**config.mk**
```make
export PLATFORM = ihp-sg13g2
export DESIGN_NAME = pea_eval_engine
export DESIGN_NICKNAME = d
export VERILOG_FILES = /design/src/rtl/pea_pkg.sv /design/src/rtl/pea_horner_mac.sv /design/src/rtl/pea_eval_engine.sv
export SDC_FILE = /design/constraint.sdc
export NUM_CORES = 2
export LEC_CHECK = 0
export BUFFER_PORTS_ARGS = -buffer_cell sg13g2_buf_2
export CAP_MARGIN = 20
export CORE_MARGIN = 18
export CORE_UTILIZATION = 64
export CTS_BUF_LIST = sg13g2_buf_8
export DETAILED_ROUTE_END_ITERATION = 7
export PLACE_DENSITY = 0.82
export SETUP_SLACK_MARGIN = 0.2
export SYNTH_ARGS = -nofsm -noshare
export SYNTH_HDL_FRONTEND = slang
export SYNTH_SLANG_ARGS = --single-unit
```
**constraint.sdc**
```tcl
create_clock -name clk -period 5.65 [get_ports clk]
set_input_delay 0 -clock clk [delete_from_list [all_inputs] [get_ports clk]]
set_output_delay 0 -clock clk [all_outputs]
set_load 0.05 [all_outputs]
```
**src/rtl/pea_pkg.sv**
```systemverilog
`default_nettype none
// +--------------------------------------------------------------------+
// | pea_pkg : opcodes, status codes, command fields, FSM encoding       |
// | Rev 1.0                                                             |
// +--------------------------------------------------------------------+
package pea_pkg;

  localparam logic [7:0] OP_STP = 8'h01;
  localparam logic [7:0] OP_EVP = 8'h02;
  localparam logic [7:0] OP_EVB = 8'h03;
  localparam logic [7:0] OP_RST = 8'h05;

  localparam logic [7:0] ST_OK      = 8'd0;
  localparam logic [7:0] ERR_OPCODE = 8'd1;
  localparam logic [7:0] ERR_UNSET  = 8'd2;
  localparam logic [7:0] ERR_DEGREE = 8'd3;
  localparam logic [7:0] ERR_ARG    = 8'd4;

  localparam int OPC_MSB  = 15;
  localparam int OPC_LSB  = 8;
  localparam int ARG1_MSB = 7;
  localparam int ARG1_LSB = 5;
  localparam int ARG2_MSB = 4;
  localparam int ARG2_LSB = 0;

  localparam logic [2:0] S_IDLE       = 3'd0;
  localparam logic [2:0] S_STORE      = 3'd1;
  localparam logic [2:0] S_LOAD_X     = 3'd2;
  localparam logic [2:0] S_HORNER     = 3'd3;
  localparam logic [2:0] S_WRITE_RES  = 3'd4;
  localparam logic [2:0] S_WRITE_STAT = 3'd5;

  function automatic logic is_known_op(input logic [7:0] op);
    return (op == OP_STP) || (op == OP_EVP) || (op == OP_EVB) || (op == OP_RST);
  endfunction

endpackage
`default_nettype wire

```
**src/rtl/pea_horner_mac.sv**
```systemverilog
`default_nettype none
// +--------------------------------------------------------------------+
// | pea_horner_mac : Horner accumulator, acc <= acc*x + coef (2W wrap)  |
// | Rev 1.0                                                             |
// +--------------------------------------------------------------------+
module pea_horner_mac
  import pea_pkg::*;
#(
  parameter int word_size = 16
) (
  input  logic                     clk,
  input  logic                     rst,
  input  logic                     load_i,
  input  logic                     mac_i,
  input  logic [word_size-1:0]     x_i,
  input  logic [word_size-1:0]     coef_i,
  output logic [2*word_size-1:0]   acc_o
);

  localparam int AW = 2 * word_size;

  logic [AW-1:0] acc_q;
  logic [AW-1:0] acc_d;
  logic [AW-1:0] coef_ext;
  logic [AW-1:0] x_ext;

  assign coef_ext = {{word_size{coef_i[word_size-1]}}, coef_i};
  assign x_ext    = {{word_size{x_i[word_size-1]}}, x_i};

  // Low 2W bits of the product are identical for signed and unsigned operands.
  always_comb begin
    acc_d = acc_q;
    if (load_i) begin
      acc_d = coef_ext;
    end else if (mac_i) begin
      acc_d = acc_q * x_ext + coef_ext;
    end
  end

  always_ff @(posedge clk) begin
    if (rst) begin
      acc_q <= '0;
    end else begin
      acc_q <= acc_d;
    end
  end

  assign acc_o = acc_q;

endmodule
`default_nettype wire

```
**src/rtl/pea_eval_engine.sv**
```systemverilog
`default_nettype none
// +--------------------------------------------------------------------+
// | pea_eval_engine : self-scheduling polynomial store/evaluate core    |
// | Rev 1.0                                                             |
// +--------------------------------------------------------------------+
module pea_eval_engine
  import pea_pkg::*;
#(
  parameter int word_size   = 16,
  parameter int buffer_size = 1024,
  parameter int num_slots   = 8,
  parameter int max_degree  = 10,
  localparam int POP_W      = $clog2(buffer_size + 1)
) (
  input  logic                   clk,
  input  logic                   rst,
  input  logic [word_size-1:0]   command_in,
  input  logic [POP_W-1:0]       command_pop,
  input  logic [word_size-1:0]   data_in,
  input  logic [POP_W-1:0]       data_pop,
  input  logic [POP_W-1:0]       result_free_space,
  input  logic [POP_W-1:0]       status_free_space,
  output logic                   command_rd_en,
  output logic                   data_rd_en,
  output logic                   result_wr_en,
  output logic                   status_wr_en,
  output logic [2*word_size-1:0] result_out,
  output logic [2*word_size-1:0] status_out,
  output logic                   busy,
  output logic                   fire_done
);

  localparam int AW     = 2 * word_size;
  localparam int SLOT_W = (num_slots > 1) ? $clog2(num_slots) : 1;
  localparam int DEG_W  = $clog2(max_degree + 1);

  logic [2:0]            state_q;
  logic [num_slots-1:0]  valid_q;
  logic [7:0]            op_q;
  logic [7:0]            code_q;
  logic [2:0]            slot_q;
  logic [4:0]            cnt_q;
  logic [DEG_W-1:0]      k_q;
  logic [DEG_W-1:0]      i_q;
  logic [word_size-1:0]  x_q;
  logic [AW-1:0]         res_q;
  logic [AW-1:0]         stat_q;

  logic [word_size-1:0]  coef_q [num_slots][max_degree+1];
  logic [DEG_W-1:0]      deg_q  [num_slots];

  logic [7:0]            cmd_op;
  logic [2:0]            cmd_a;
  logic [4:0]            cmd_b;
  logic [SLOT_W-1:0]     cmd_slot;
  logic [SLOT_W-1:0]     slot_idx;
  logic [7:0]            err_code;
  logic                  ready;
  logic                  fire;
  logic [DEG_W-1:0]      horner_idx;
  logic [word_size-1:0]  mac_coef;
  logic [AW-1:0]         acc;
  logic [AW-1:0]         stat_word;

  assign cmd_op   = command_in[OPC_MSB:OPC_LSB];
  assign cmd_a    = command_in[ARG1_MSB:ARG1_LSB];
  assign cmd_b    = command_in[ARG2_MSB:ARG2_LSB];
  assign cmd_slot = cmd_a[SLOT_W-1:0];
  assign slot_idx = slot_q[SLOT_W-1:0];

  // Error priority: opcode, argument, degree, unset slot.
  always_comb begin
    err_code = ST_OK;
    if (!is_known_op(cmd_op)) begin
      err_code = ERR_OPCODE;
    end else if (cmd_op != OP_RST &&
                 (int'(cmd_a) >= num_slots || (cmd_op == OP_EVB && cmd_b == 5'd0))) begin
      err_code = ERR_ARG;
    end else if (cmd_op == OP_STP && int'(cmd_b) > max_degree) begin
      err_code = ERR_DEGREE;
    end else if ((cmd_op == OP_EVP || cmd_op == OP_EVB) && !valid_q[cmd_slot]) begin
      err_code = ERR_UNSET;
    end
  end

  always_comb begin
    ready = 1'b0;
    if (err_code != ST_OK || cmd_op == OP_RST) begin
      ready = 1'b1;
    end else if (cmd_op == OP_STP) begin
      ready = int'(data_pop) >= int'(cmd_b) + 1;
    end else if (cmd_op == OP_EVP) begin
      ready = (data_pop != '0) && (result_free_space != '0);
    end else if (cmd_op == OP_EVB) begin
      ready = (int'(data_pop) >= int'(cmd_b)) && (int'(result_free_space) >= int'(cmd_b));
    end
  end

  assign fire = !rst && (state_q == S_IDLE) && (command_pop != '0) &&
                (status_free_space != '0) && ready;

  assign horner_idx = i_q - DEG_W'(1);
  assign mac_coef   = (state_q == S_LOAD_X) ? coef_q[slot_idx][deg_q[slot_idx]]
                                            : coef_q[slot_idx][horner_idx];
  assign stat_word  = {{(AW-16){1'b0}}, op_q, code_q};

  pea_horner_mac #(
    .word_size (word_size)
  ) u_mac (
    .clk    (clk),
    .rst    (rst),
    .load_i (!rst && state_q == S_LOAD_X),
    .mac_i  (!rst && state_q == S_HORNER),
    .x_i    (x_q),
    .coef_i (mac_coef),
    .acc_o  (acc)
  );

  always_ff @(posedge clk) begin
    if (rst) begin
      state_q <= S_IDLE;
      valid_q <= '0;
      op_q    <= '0;
      code_q  <= '0;
      slot_q  <= '0;
      cnt_q   <= '0;
      k_q     <= '0;
      i_q     <= '0;
      x_q     <= '0;
      res_q   <= '0;
      stat_q  <= '0;
    end else begin
      case (state_q)
        S_IDLE: begin
          if (fire) begin
            op_q   <= cmd_op;
            code_q <= err_code;
            slot_q <= cmd_a;
            k_q    <= '0;
            cnt_q  <= (cmd_op == OP_EVP) ? 5'd1 : cmd_b;
            if (err_code != ST_OK) begin
              state_q <= S_WRITE_STAT;
            end else if (cmd_op == OP_STP) begin
              state_q <= S_STORE;
            end else if (cmd_op == OP_EVP || cmd_op == OP_EVB) begin
              state_q <= S_LOAD_X;
            end else begin
              valid_q <= '0;
              state_q <= S_WRITE_STAT;
            end
          end
        end
        S_STORE: begin
          k_q <= k_q + DEG_W'(1);
          if (int'(k_q) == int'(cnt_q)) begin
            valid_q[slot_idx] <= 1'b1;
            state_q           <= S_WRITE_STAT;
          end
        end
        S_LOAD_X: begin
          x_q     <= data_in;
          i_q     <= deg_q[slot_idx];
          state_q <= (deg_q[slot_idx] == '0) ? S_WRITE_RES : S_HORNER;
        end
        S_HORNER: begin
          i_q <= horner_idx;
          if (i_q == DEG_W'(1)) begin
            state_q <= S_WRITE_RES;
          end
        end
        S_WRITE_RES: begin
          res_q <= acc;
          if (cnt_q > 5'd1) begin
            cnt_q   <= cnt_q - 5'd1;
            state_q <= S_LOAD_X;
          end else begin
            state_q <= S_WRITE_STAT;
          end
        end
        S_WRITE_STAT: begin
          stat_q  <= stat_word;
          state_q <= S_IDLE;
        end
        default: state_q <= S_IDLE;
      endcase
    end
  end

  // Coefficient storage carries no reset; slot validity gates every read.
  always_ff @(posedge clk) begin
    if (!rst && state_q == S_STORE) begin
      coef_q[slot_idx][k_q] <= data_in;
      if (int'(k_q) == int'(cnt_q)) begin
        deg_q[slot_idx] <= k_q;
      end
    end
  end

  assign command_rd_en = fire;
  assign data_rd_en    = !rst && (state_q == S_STORE || state_q == S_LOAD_X);
  assign result_wr_en  = !rst && (state_q == S_WRITE_RES);
  assign status_wr_en  = !rst && (state_q == S_WRITE_STAT);
  assign fire_done     = status_wr_en;
  assign busy          = fire || (!rst && state_q != S_IDLE);
  assign result_out    = rst ? '0 : (result_wr_en ? acc : res_q);
  assign status_out    = rst ? '0 : (status_wr_en ? stat_word : stat_q);

endmodule
`default_nettype wire

```
Yosys cells after proc, flatten, opt, wreduce, memory -nomap -nowiden
Memories as Yosys holds them, arrays and structs flattened. A register that Yosys moved wholly into a read port is not among the register bits. Cells that the tools add are included.

Input port bits: 78. RAM bits: 1440. Memories kept: 2. Output and inout bits: 70. Word-level logic and storage cells: 159. Bits in registers: 139.

Bitwise gates (word level): 4. Multiplexer cells: 58. Eq/ne operators: 19. $lt $le $gt $ge: 12. Add/sub/neg operators: 5. Reduce and logical (&&, ||, !) cells: 46. $mul: 1.

Memories: coef_q (depth 8, bits a word 176, read ports 1, clocked after memory_dff 1, wr ports 1, line pea_eval_engine.sv:49) `logic [word_size-1:0] coef_q [num_slots][max_degree+1];`; deg_q (depth 8, bits a word 4, read ports 1, clocked after memory_dff 1, wr ports 1, line pea_eval_engine.sv:50) `logic [DEG_W-1:0] deg_q [num_slots];`.

Operators by type and width (number): $mux W176 (1); $bmux W16 S4 (2); $mux W16 (8); $mux W32 (4); $demux W16 S4 (1); $mux W8 (6); $reduce_bool A11 Y1 (4); $mux W3 (13); $add A32 B32 Y32 (1); $mul A32 B16 Y32 (1); $ge A11 B5 Y1 (2); $logic_and A1 B1 Y1 (19); $eq A8 B2 Y1 const B (2); $pmux W4 S2 (2); $pmux W8 S2 (1); $ge A5 B5 Y1 const B (3); $mux W5 (3); $not A4 Y5 (3); $pmux W3 S5 (1); $ne A2 B2 Y1 const B (6); $ge A11 B6 Y1 (1); $mux W1 (10); $pmux W5 S2 (1); $eq A8 B1 Y1 const B (1); 33 further kinds (49).

Logic depth before layout (Yosys ltp)
Depth in word-level cells: 15. Mapped depth: 44. Gate-level depth less buffers: 29.

By module
From an unflattened synthesis, not the netlist that was laid out.

Cells, all modules: 8525. Area, all modules: 170607.3 µm².

By module, submodules not included: pea_eval_engine (area each 136754.6 µm², sequential area each 75442.8 µm², cells each 5356, times used 1); pea_horner_mac (area each 33852.7 µm², sequential area each 1567.6 µm², cells each 3169, times used 1).

Least setup slack after synthesis
No wires, ideal clock.

Path kind: register to register. Start point: register with a tool-made name. End point: register u_mac.acc_q[29] (netlist: u_mac.acc_o[29]). Clock period less this slack: 4.552 ns. Cell stages (with the launch flop): 44. Arrival time: 4.436 ns. Slack: 1.098 ns. Library setup time: 0.117 ns. Buffers on the path: 14. Required time: 5.533 ns. Cell sequence: dfrbpq_1 -> buf_8 -> buf_16 -> mux2_2 -> mux4_1 -> buf_8 -> inv_1 -> buf_2 -> mux2_1 -> a221oi_1 -> buf_2 -> a221oi_1 -> buf_1 -> xnor2_1 -> xnor2_1 -> buf_2 -> xnor2_1 -> xnor2_1 -> (+8 left out) -> buf_4 -> a221oi_1 -> nor3_2 -> o21ai_1 -> a21oi_2 -> a21oi_2 -> o21ai_1 -> a21o_2 -> buf_8 -> a21o_2 -> buf_4 -> a21o_1 -> buf_4 -> nand2b_2 -> a21o_1 -> a21oi_1 -> xnor2_1 -> a21o_1.

RTL lines: end signal: assignment (line pea_horner_mac.sv:42) `acc_q <= '0;`; end signal: assignment (line pea_horner_mac.sv:44) `acc_q <= acc_d;`; end: declaration (line pea_horner_mac.sv:22) `logic [AW-1:0] acc_q;`.

==> impl_metrics.json <==
{
  "status": "complete, but fails checks",
  "violations": "fanout limit",
  "start_util_pct": 64.5,
  "power_uw": 26500,
  "startpoint_type": "register",
  "tap_cells": 0,
  "root_buffer": "buf_8",
  "pin_count": 148,
  "drc": 0,
  "p_leak_uw": 5.97,
  "clkTransAtPathRegs_ps": 40,
  "synthCells": 8724,
  "maxCapViolations": 0,
  "wl_per_cell_um": 35.2,
  "rrSetupSlack_ps": 360,
  "drt-initial-drc-count": 5583,
  "final_util_pct": 71.3,
  "cts_buffers": 247,
  "regArea_um2": 77000,
  "drive_gt1_share_pct": 5.81,
  "setup_violations": 0,
  "grt_pass1_wl_um": 550000,
  "die_h_um": 554,
  "hold_class": "in2reg",
  "period_needed_ps": 5290,
  "drv_slew": 0,
  "yosysSeqAreaShare_pct": 44.9,
  "dp_hpwl_um": 297000,
  "ys.flop_type": "dfrbpq_1",
  "clock_sinks": 1572,
  "antenna_found_initial": 2,
  "tightest_slew_ps": 1580,
  "cp.required_ps": 6030,
  "slowest_delay_ps": 330,
  "drv_fanout": 1,
  "fmax_mhz": 189,
  "fin_crit_sh_pct": 93.7,
  "synth_common_cells": "mux2_1, dfrbpq_1, nand2_1, buf_1, xnor2_1",
  "port_buffers": 126,
  "vdd_ir_drop_max_mv": 7.47,
  "relSlewSlack_pct": 37.0,
  "via_per_inst": 6.61,
  "yosys.cell_types.count": 42,
  "netlist.area_leader.share_pct": 44.9,
  "htreeDepth": 5,
  "dieWidth_um": 554,
  "crit_top_cell": "o21ai_1",
  "final.fill_count": 11200,
  "yosysMostFrequentCell": "mux2_1",
  "cts_tree": "done",
  "grt_pass1_vias": 69900,
  "worstSetupPathType": "reg2reg",
  "multi_input_area_um2": 83800,
  "synth.area.top_cells": "dfrbpq_1, mux2_1, mux4_1",
  "fin_nets": 10800,
  "core_area_um2": 266000,
  "overflow": 0,
  "gr-usage-all-layers_pct": 15.3,
  "wirelength_um": 378000,
  "endpoint_kind": "register",
  "rsz0062_at_grt": "no",
  "antenna_left": 0,
  "cp.arrival_ps": 5680,
  "clock_latency_ps": 530,
  "num_vias": 71000,
  "synth_top_area_cell": "dfrbpq_1",
  "instances_no_fill": 10800,
  "cp_slowest_cell": "mux4_1",
  "power.density_nw_per_um2": 140,
  "setup-tns-final_ps": 0,
  "grt_max_degree": 17,
  "dp.cells": 10400,
  "holdWs_ps": 88.2,
  "ys_warn_count": 1,
  "dieArea_um2": 307000,
  "critPathBufInv": 5,
  "cts_buffer_depth": 4,
  "dr.pass1.iters": 8,
  "synthToLayoutAreaGrowth_pct": 10.5,
  "final-hold-violation-count": 0,
  "syn_area_um2": 172000,
  "postSynthAreaPerCell_um2": 19.7,
  "cp_max_fo": 8,
  "skew_ps": 36.4,
  "placementRows": 136,
  "path_delay_family": "compound AO/OA/AOI/OAI gates",
  "place_congestion": 0.601,
  "ys_seq_elements": 1572
}
[report_power, final]
part | switching [uW] | internal, uW
sequential | 192 | 15600
combinational | 2270 | 2180
clock | 2880 | 3310
total | 5350 | 21100
[what timing repair did]
| action | 4_1_cts | 5_1_grt |
|---|---|---|
| pin swaps | 5 | 68 |
| hold buffers | 43 | 5 |
| setup endpoints to repair | 3 | 9 |
| gates resized for setup | 1 | 109 |
| gates cloned | 0 | 0 |
| endpoints found under the hold margin | 365 | 15 |
| setup buffers | 7 | 64 |
[state kept, by name, summed over array words and instances (netlist names), 5 cells and up, named ones only]
| name | count |
|---|---|
| valid_q | 8 |
| cnt_q | 5 |
| op_q | 8 |
| deg_q | 32 |
| stat_q | 11 |
| res_q | 32 |
| coef_q | 1408 |
| u_mac.acc_o | 32 |
| x_q | 16 |
[metal layers]
| metal | GRT usage (%) | wire length (um) | vias to the layer above |
|---|---|---|---|
| Metal5 | 0.274 | 2800 | - |
| Metal2 | 37.2 | 190000 | 33400 |
| Metal4 | 1.84 | 27900 | 171 |
| Metal3 | 23.4 | 158000 | 3162 |
| Metal1 | - | - | 34300 |
[layout make-up]
cell class,count,share of cell area (%)
clock inverter,6,0.0220
sequential,1572,40.6
inverter,114,0.334
multi-input combinational,6011,44.2
antenna,1,0.00287
clock buffer,253,3.15
timing repair buffer,1202,5.53
tie,1593,6.10
[cell usage in the layout, fill, tap and decap left out, drive strengths merged]
master,instances
mux2,1787
tiehi,1572
dfrbpq,1572
buf,1407
nand2,891
xnor2,567
nor2,412
o21ai,409
a21oi,373
mux4,342
xor2,159
and2,158
or2,143
inv,120
nand3,119
nand2b,108
nor3,88
a221oi,84
a22oi,78
nor2b,67
a21o,66
dlygate4sd3,48
nand4,46
nor4,33
and3,28
tielo,21
nand3b,18
or3,15
and4,14
or4,6
antennanp,1
[path summary, 6_finish.rpt]
check | start | to | cells past startpoint
hold reg to reg | valid_q[2] | valid_q[2] | 2
hold / removal | command_in[12] | op_q[4] | 4
setup / recovery | register | u_mac.acc_o[31] | 34
setup reg to reg | register | u_mac.acc_o[31] | 34
[worst reg2reg max path: cells and delay by family, from the launching register on]
family	cells	stage delay, ps
AND/OR/NAND/NOR	6	840
flip-flops	1	240
multiplexers	3	700
AO/OA/AOI/OAI	16	2070
XOR/XNOR	4	690
buffers and inverters	5	650
[per-stage QoR]
stage	setup slack, ps	area (um2)
after global routing	123	190000
after CTS	207	188000
final	358	190000
after floorplan	1100	183000
after detailed placement	129	182000
after global placement	118	182000
[kinds of logic (layout without fill, tap and decap cells)]
group	Yosys count	in the layout	share of synthesized area (%)
AND/OR/NAND/NOR	2146	2146	10.3
buffers and inverters	1139	1575	6.32
other	2	1594	0.00846
XOR/XNOR	726	726	6.14
flip-flops	1572	1572	44.9
AO/OA/AOI/OAI	1010	1010	5.85
multiplexers	2129	2129	26.5
No activity file was read; power rests on OpenSTA's default activity.
